**src/rtl/spi_txn_arbiter.sv**
```systemverilog
// spi_txn_arbiter: shares one 8-bit SPI master among NUM_REQ requesters.
// A round-robin grant latches the winner's byte, direction and divider.
// The arbiter then runs the master's start/done handshake and returns
// either the received byte or a timeout error to the owning requester.

module spi_txn_arbiter #(
  parameter int NUM_REQ = 4,
  parameter int TIMEOUT = 1023,
  parameter int TW      = 16
) (
  input  logic                   clock,
  input  logic                   reset,
  input  logic [NUM_REQ-1:0]     req,
  input  logic [NUM_REQ-1:0]     req_we,
  input  logic [8*NUM_REQ-1:0]   req_data,
  input  logic [2*NUM_REQ-1:0]   req_div,
  output logic [NUM_REQ-1:0]     gnt,
  output logic [NUM_REQ-1:0]     rsp_valid,
  output logic                   rsp_err,
  output logic [7:0]             rsp_data,
  output logic                   busy,
  output logic                   m_start,
  output logic                   m_write_enable,
  output logic [7:0]             m_data_tx,
  output logic [1:0]             m_clock_div,
  input  logic                   m_done,
  input  logic [7:0]             m_data_rx
);

  localparam int IW = (NUM_REQ > 1) ? $clog2(NUM_REQ) : 1;

  typedef enum logic [2:0] {S_IDLE, S_START, S_BUSY, S_RESP, S_GAP} state_t;

  state_t            state;
  state_t            next_state;
  logic [IW-1:0]     rr_ptr;
  logic [IW-1:0]     owner;
  logic [IW-1:0]     pick_idx;
  logic              pick_valid;
  logic              err_q;
  logic [TW-1:0]     tmo_cnt;
  logic              tmo_hit;
  logic [NUM_REQ-1:0] owner_onehot;

  // The current cycle is the TIMEOUT-th one spent in START or BUSY.
  assign tmo_hit      = (tmo_cnt == TW'(TIMEOUT - 1));
  assign owner_onehot = NUM_REQ'(1) << owner;

  // Round-robin pick: the first set request after rr_ptr, wrapping around.
  always_comb begin
    logic [IW-1:0] cand;
    pick_valid = 1'b0;
    pick_idx   = '0;
    cand       = '0;
    for (int k = NUM_REQ; k >= 1; k--) begin
      cand = IW'((int'(rr_ptr) + k) % NUM_REQ);
      if (req[cand]) begin
        pick_valid = 1'b1;
        pick_idx   = cand;
      end
    end
  end

  // State register.
  always_ff @(posedge clock or posedge reset) begin
    if (reset) state <= S_IDLE;
    else       state <= next_state;
  end

  // Next-state logic; done takes precedence over a coincident timeout.
  always_comb begin
    next_state = state;
    case (state)
      S_IDLE:  if (pick_valid) next_state = S_START;
      S_START: begin
        if (!m_done)      next_state = S_BUSY;
        else if (tmo_hit) next_state = S_RESP;
      end
      S_BUSY:  if (m_done || tmo_hit) next_state = S_RESP;
      S_RESP:  next_state = S_GAP;
      S_GAP:   next_state = S_IDLE;
      default: next_state = S_IDLE;
    endcase
  end

  // Outputs decoded from the state; reset drops m_start immediately.
  always_comb begin
    m_start   = (state == S_START);
    busy      = (state == S_START) || (state == S_BUSY) || (state == S_RESP);
    rsp_valid = '0;
    rsp_err   = 1'b0;
    if (state == S_RESP) begin
      rsp_valid = owner_onehot;
      rsp_err   = err_q;
    end
  end

  // Timeout counter: cleared on entry to START and BUSY, saturating.
  always_ff @(posedge clock or posedge reset) begin
    if (reset) begin
      tmo_cnt <= '0;
    end else if ((state != next_state) &&
                 ((next_state == S_START) || (next_state == S_BUSY))) begin
      tmo_cnt <= '0;
    end else if (((state == S_START) || (state == S_BUSY)) && !tmo_hit) begin
      tmo_cnt <= tmo_cnt + TW'(1);
    end
  end

  // Grant, operand latching and response capture.
  always_ff @(posedge clock or posedge reset) begin
    if (reset) begin
      gnt            <= '0;
      owner          <= '0;
      rr_ptr         <= IW'(NUM_REQ - 1);
      m_data_tx      <= '0;
      m_write_enable <= 1'b0;
      m_clock_div    <= '0;
      rsp_data       <= '0;
      err_q          <= 1'b0;
    end else begin
      gnt <= '0;
      case (state)
        S_IDLE: begin
          if (pick_valid) begin
            gnt            <= NUM_REQ'(1) << pick_idx;
            owner          <= pick_idx;
            rr_ptr         <= pick_idx;
            m_data_tx      <= req_data[pick_idx*8 +: 8];
            m_write_enable <= req_we[pick_idx];
            m_clock_div    <= req_div[pick_idx*2 +: 2];
            rsp_data       <= '0;
            err_q          <= 1'b0;
          end
        end
        S_START: begin
          if (m_done && tmo_hit) begin
            err_q    <= 1'b1;
            rsp_data <= '0;
          end
        end
        S_BUSY: begin
          if (m_done) begin
            rsp_data <= m_write_enable ? m_data_rx : 8'h00;
            err_q    <= 1'b0;
          end else if (tmo_hit) begin
            err_q    <= 1'b1;
            rsp_data <= '0;
          end
        end
        default: ;
      endcase
    end
  end

endmodule

```
**config.mk**
```make
export PLATFORM = asap7
export DESIGN_NAME = spi_txn_arbiter
export DESIGN_NICKNAME = d
export VERILOG_FILES = /design/src/rtl/spi_txn_arbiter.sv
export SDC_FILE = /design/constraint.sdc
export NUM_CORES = 1
export LEC_CHECK = 0
export ABC_AREA = 0
export BUFFER_PORTS_ARGS = -buffer_cell BUFx2_ASAP7_75t_R
export CORE_AREA = 1 1 10.3 10.5
export CORNER = WC
export CTS_BUF_LIST = BUFx4_ASAP7_75t_R BUFx8_ASAP7_75t_R
export DETAILED_ROUTE_END_ITERATION = 8
export DIE_AREA = 0 0 11.3 11.5
export GPL_ROUTABILITY_DRIVEN = 0
export PLACE_DENSITY = 0.71
export SLEW_MARGIN = 20
export SYNTH_ARGS = -nofsm -noshare
export SYNTH_HDL_FRONTEND = slang
export SYNTH_SLANG_ARGS = --single-unit
```
**constraint.sdc**
```tcl
# times in ps, capacitances in fF
create_clock -name clock -period 562 [get_ports clock]
set_input_delay 84.3 -clock clock [delete_from_list [all_inputs] [get_ports clock]]
set_output_delay 84.3 -clock clock [all_outputs]
set_load 3 [all_outputs]
```
==> results of run 1 <==
-- critical path, stage by stage, from the launching register on --
cell	delay (ps)
DFFASRHQNx1	108
BUFx2	60
INVx1	43
AND3x1	69
AND3x1	44
BUFx2	36
-- cells in the final DEF, fill, tap and decap left out, types with 2 or more instances in the layout --
cell type,Yosys,routed
AND3x1,14,14
OAI21x1,5,5
DFFASRHQNx1,47,47
AO221x1,3,3
AND3x2,2,2
OR4x1,5,5
OA211x2,4,4
AO22x1,9,9
TIEHIx1,1,47
AOI21x1,3,3
AND4x1,3,3
NAND2x1,9,9
AO222x2,10,10
INVx1,42,41
BUFx2,11,97
XOR2x2,5,5
XNOR2x2,3,3
OR3x1,8,8
OA21x2,2,2
OR3x2,2,2
AO21x1,28,28
OR2x2,3,3
AND2x2,39,39
INVx2,0,2
BUFx4,0,5
NOR2x1,5,5
-- final cells by class --
class,instances,area (um^2),share of cell area
multi-input cells,171,18.04,0.3634
flip-flops and latches,47,17.82,0.3590
repair buffers,97,7.071,0.1425
tie cells,47,2.056,0.04142
well taps,68,1.983,0.03995
inverters,42,1.852,0.03731
clock buffers,6,0.6853,0.01381
clock inverters,2,0.1312,0.002644
-- logic make-up (layout without fill, tap and decap cells) --
| kind of cell | count (synthesis) | after routing |
|---|---|---|
| DFF | 47 | 47 |
| xor gates and xnor gates | 9 | 9 |
| and+or+nand+nor | 95 | 95 |
| other | 1 | 47 |
| buffers and inverters | 58 | 147 |
| AOI/OAI and AO/OA | 67 | 67 |
-- per-layer routing --
layer / GRT usage / wire, um
M4: 0.04831 / 100
M2: 0.1630 / 282
M5: 0.02437 / 41
M7: 0 / 0
M6: 0 / 0
M3: 0.1444 / 372
-- final timing paths --
kind                                end  slack, ps  cells after the start
max in group asynchronous    tmo_cnt[0]        352                      3
setup / recovery           rsp_valid[0]         33                      5
hold reg to reg                   err_q         83                      1
setup reg to reg            tmo_cnt[15]         77                      6
min in group asynchronous        gnt[0]         46                      2
hold / removal              rsp_data[7]         28                      2
-- power by group through the flow --
stage / Sequential (mW) / Clock, mW / Combinational, mW
2_1_floorplan: 0.103 / 0 / 0.158
3_3_place_gp: 0.104 / 0 / 0.191
3_5_place_dp: 0.105 / 0 / 0.192
4_1_cts: 0.103 / 0.0426 / 0.192
5_1_grt: 0.104 / 0.0444 / 0.202
6_report: 0.103 / 0.0419 / 0.191
-- through the flow --
stage	total power, mW	worst slack, ps	utilization
4_1_cts	0.3378	32.57	0.5855
3_5_place_dp	0.2968	84.40	0.5759
3_3_place_gp	0.2954	89.97	0.5759
6_report	0.3360	33.33	0.5855
2_1_floorplan	0.2615	71.85	-
5_1_grt	0.3510	22.73	0.5855
-- registers in the layout, indices dropped and copies added (netlist names) --
register and cells:
state 3, gnt 4, err_q 1, rr_ptr 2, tmo_cnt 16, rsp_data 8
owner 2, m_clock_div 2, m_data_tx 8, m_write_enable 1
==> results.sh, run 1 <==
export IMPL_cts_buffer_depth=2
export IMPL_synth_flop_cell="DFFASRHQNx1"
export IMPL_postPlaceCellArea_um2=48.81
export IMPL_slew_headroom=0.3261
export IMPL_initial_utilization=0.4615
export IMPL_core_rowCount=34
export IMPL_tritoncts="done"
export IMPL_p_int_mw=0.1982
export IMPL_start_kind="flip-flop"
export IMPL_overflow=0
export IMPL_hold_buffers=0
export IMPL_period_needed_ps=528.7
export IMPL_yosys_area_share_simple=0.2214
export IMPL_nets=470
export IMPL_hold_viol=0
export IMPL_drv_cap=0
export IMPL_p_seq_frac=0.306
export IMPL_syn_area_per_cell_um2=0.1412
export IMPL_h_tree_depth=2
export IMPL_dpl_hpwl_um=644.6
export IMPL_post_cts_resize_count=0
export IMPL_areaGrowthSynthToFinish_pct=26.87
export IMPL_cts_buffers=5
export IMPL_status="complete, no violations"
export IMPL_yosys_top_cells_count="DFFASRHQNx1, INVx1, AND2x2"
export IMPL_combPwrFrac=0.569
export IMPL_drtIter0Drc=94
export IMPL_hold_path_class="input port to flip-flop"
export IMPL_crit_required_ps=478
export IMPL_crit_path_max_fanout=10
export IMPL_drt_wirelength_per_cell_um=1.660
export IMPL_syn_inst=277
export IMPL_grt_first_pass_wirelength_um=1305
export IMPL_grt_usage=0.07659
export IMPL_hold_ws_ps=28.27
export IMPL_synthDistinctLibCells=36
export IMPL_root_buffer="BUFx4"
export IMPL_synthArstFlopShare=1.000
export IMPL_grt_pass1_vias=2872
export IMPL_cts_setup_buffers=0
export IMPL_synth_area_leaders="DFFASRHQNx1, AND2x2, AO21x1, INVx1, AO222x2"
export IMPL_cts_sinks=47
export IMPL_timing_final_crit_share=0.9407
export IMPL_critPathCaptureType="output pin"
export IMPL_clk_latency_ps=82
export IMPL_clkPwrFrac=0.125
export IMPL_yosysTopAreaCell="DFFASRHQNx1"
export IMPL_rsz0062_at_grt="no"
export IMPL_worst_pin_slew_ps=215.7
export IMPL_p_per_area_nw_per_um2=6771
export IMPL_antenna_cells=0
export IMPL_slew_violations=0
export IMPL_hold_start="m_data_rx[7]"
export IMPL_p_leak_nw=489.1
export IMPL_yosysMostFrequentCell="DFFASRHQNx1"
export IMPL_finalSetupViolCount=0
export IMPL_post_layout_nonfiller_instances=480
export IMPL_fin_area_um2=49.63
export IMPL_max_freq_mhz=1892
export IMPL_port_buffers=88
export IMPL_synth_xor_area_share=0.03727
export IMPL_startpoint="state[0]"
export IMPL_dr_pass1_iters=4
export IMPL_ir_drop_v=0.002245
export IMPL_synth_top_area_share=0.4555
export IMPL_num_vias=2930
export IMPL_synth_compound_area_frac=0.2024
export IMPL_die_area_um2=130.0
export IMPL_tns_ps=0
export IMPL_die_y_um=11.50
export IMPL_path_clk_slew_ps=39
export IMPL_drive_above_1_share=0.4345
export IMPL_boundaryPins=89
export IMPL_routed_wl_um=797
export IMPL_die_x_um=11.30
export IMPL_clock_skew_ps=5.932
export IMPL_coreArea_um2=84.77
export IMPL_viasPerCell=6.104
export IMPL_yosysSeqAreaShare=0.4555
export IMPL_grt_max_degree=33
export IMPL_swShare=0.4086
export IMPL_ys_seq_elements=47
export IMPL_antenna_left=0
export IMPL_yosys_warnings=1
export IMPL_dp_cells=472
export IMPL_drc_errors=0
export IMPL_rr_startpoint="tmo_cnt[1]"
export IMPL_path_class="flip-flop to output pin"
export IMPL_syn_area_um2=39.12
export IMPL_cp_arrival_ps=444
export IMPL_p_switching_mw=0.1373
export IMPL_fillers=481
export IMPL_synth_fa_ha_area_frac=0
export IMPL_synth_comb_area_leader="simple AND/OR/NAND/NOR gates"
No activity file was read; power rests on OpenSTA's default activity.
==> inputs of run 2 (changes only) <==
--- a/config.mk
+++ b/config.mk
@@ -7,11 +7,11 @@
 export LEC_CHECK = 0
 export ABC_AREA = 0
 export BUFFER_PORTS_ARGS = -buffer_cell BUFx2_ASAP7_75t_R
-export CORE_AREA = 1 1 10.3 10.5
+export CORE_AREA = 1 1 11.7 9.3
 export CORNER = WC
 export CTS_BUF_LIST = BUFx4_ASAP7_75t_R BUFx8_ASAP7_75t_R
 export DETAILED_ROUTE_END_ITERATION = 8
-export DIE_AREA = 0 0 11.3 11.5
+export DIE_AREA = 0 0 12.7 10.3
 export GPL_ROUTABILITY_DRIVEN = 0
 export PLACE_DENSITY = 0.71
 export SLEW_MARGIN = 20
==> run 2 against run 1 <==
  * Hold slack worse by 4.5 ps
  * Sequential cell count stayed put
  * Sequential share of layout area hardly changed
  * Critical path depth stayed put
  * Highest routed layer unchanged
  * Cell count is 1.3% lower
==> results.sh, run 2 (synthesized netlist as in run 1, its figures left out) <==
export IMPL_hold_start="m_data_rx[7]"
export IMPL_p_switching_mw=0.1383
export IMPL_dr_pass1_iters=4
export IMPL_wl_m4_um=84
export IMPL_clk_latency_ps=84
export IMPL_rr_startpoint="tmo_cnt[1]"
export IMPL_slew_headroom=0.4882
export IMPL_power_mw=0.3336
export IMPL_cts_buffer_depth=2
export IMPL_start_kind="flip-flop"
export IMPL_period_needed_ps=531.6
export IMPL_initial_utilization=0.4540
export IMPL_rsz0062_at_grt="no"
export IMPL_clock_skew_ps=6.435
export IMPL_core_rowCount=30
export IMPL_port_buffers=88
export IMPL_cts_sinks=47
export IMPL_post_cts_resize_count=0
export IMPL_holdPathStages=2
export IMPL_fillers=477
export IMPL_coreArea_um2=86.17
export IMPL_grt_max_degree=34
export IMPL_cp_cell_sequence="BUFx2 -> INVx1 -> AND3x1 -> AND3x1 -> BUFx2"
export IMPL_critPathCaptureType="output pin"
export IMPL_boundaryPins=89
export IMPL_die_y_um=10.30
export IMPL_crit_required_ps=478
export IMPL_cts_setup_buffers=0
export IMPL_antenna_cells=0
export IMPL_combPwrFrac=0.573
export IMPL_die_x_um=12.70
export IMPL_final_util=0.5767
export IMPL_dp_slack_ps=84.99
export IMPL_finalSetupViolCount=0
export IMPL_crit_path_max_fanout=10
export IMPL_timing_final_crit_share=0.9459
export IMPL_cp_slowest_cell="DFFASRHQNx1"
export IMPL_hold_buffers=0
export IMPL_p_seq_frac=0.307
export IMPL_num_vias=3021
export IMPL_swShare=0.4144
export IMPL_hold_viol=0
export IMPL_tritoncts="done"
export IMPL_fin_ws_ps=30.40
export IMPL_overflow=0
export IMPL_drv_cap=0
export IMPL_startpoint="state[0]"
export IMPL_clkPwrFrac=0.120
export IMPL_areaGrowthSynthToFinish_pct=27.02
export IMPL_hold_path_class="input port to flip-flop"
export IMPL_grt_usage=0.07489
export IMPL_grt_first_pass_wirelength_um=1281
export IMPL_antenna_left=0
export IMPL_drive_above_1_share=0.4372
export IMPL_ir_drop_v=0.002852
export IMPL_cp_arrival_ps=447
export IMPL_p_int_mw=0.1949
export IMPL_route_m3_wl_um=343
export IMPL_drtIter0Drc=67
export IMPL_grt_pass1_vias=2773
export IMPL_tns_ps=0
export IMPL_reg_top3="tmo_cnt x16, m_data_tx x8, rsp_data x8"
export IMPL_viasPerCell=6.373
export IMPL_max_stage_delay_ps=109
export IMPL_path_class="flip-flop to output pin"
export IMPL_root_buffer="BUFx4"
export IMPL_die_area_um2=130.8
export IMPL_slew_violations=0
export IMPL_status="complete, no violations"
export IMPL_wl_m2_um=304
export IMPL_top_layer_used="M5"
export IMPL_cts_buffers=5
export IMPL_largest_reg_flops=16
export IMPL_worst_pin_slew_ps=163.8
export IMPL_p_per_area_nw_per_um2=6715
export IMPL_nets=472
export IMPL_final_cell_mix="BUFx2, DFFASRHQNx1, TIEHIx1"
export IMPL_max_freq_mhz=1881
export IMPL_dpl_hpwl_um=615.1
export IMPL_routed_wl_um=793
export IMPL_final_common_cell="BUFx2"
export IMPL_drt_wirelength_per_cell_um=1.673
export IMPL_path_clk_slew_ps=43
export IMPL_h_tree_depth=2
export IMPL_drc_errors=0
export IMPL_reg2reg_depth=6
export IMPL_regMostFlops="tmo_cnt"
export IMPL_p_leak_nw=495.1
[run 2: stage by stage]
stage          hold WS (ps)  instances  cell area [um^2]
6_report              23.78        474             49.69
5_1_grt               19.66        474             49.69
4_1_cts               22.07        471             49.27
3_5_place_dp          85.55        463             48.52
3_3_place_gp          83.78        463             48.52
2_1_floorplan         80.44        323             41.13
[run 2: layer usage]
layer / global-route usage / vias up
M1: - / 1167
M2: 0.1756 / 1586
M3: 0.1324 / 205
M4: 0.02385 / 63
M5: 0.03920 / 0
M6: 0 / 0
M7: 0 / -
[run 2: final cells by class]
type / instances / area [um^2] / share of cell area
Sequential cell: 47 / 17.82 / 0.3586
Tap cell: 60 / 1.750 / 0.03521
Clock buffer: 5 / 0.5103 / 0.01027
Multi-Input combinational cell: 171 / 18.04 / 0.3630
Inverter: 42 / 1.852 / 0.03727
Tie cell: 47 / 2.056 / 0.04137
Timing Repair Buffer: 99 / 7.436 / 0.1496
Clock inverter: 3 / 0.2333 / 0.004695
[run 2: worst paths after layout]
| kind | endpoint | slack (ps) |
|---|---|---|
| max in group asynchronous | err_q | 433 |
| worst min register to register | err_q | 83 |
| worst max register to register | tmo_cnt[15] | 82 |
| min in group asynchronous | tmo_cnt[0] | 28 |
| worst min-delay path | rsp_data[7] | 24 |
| worst max-delay path | rsp_valid[2] | 30 |
[run 2: critical path, delay by kind of cell, from the launching register on]
| family | cells | cell delay, ps |
|---|---|---|
| buffers and inverters | 3 | 140 |
| and+or+nand+nor | 2 | 112 |
| DFF | 1 | 109 |
[run 2: power groups by stage]
stage	logic, mW	clock network, mW	registers [mW]
after floorplan	0.158	0	0.103
after global placement	0.190	0	0.104
after CTS	0.192	0.0414	0.102
after global routing	0.201	0.0436	0.104
final	0.191	0.0401	0.102
after detailed placement	0.192	0	0.104
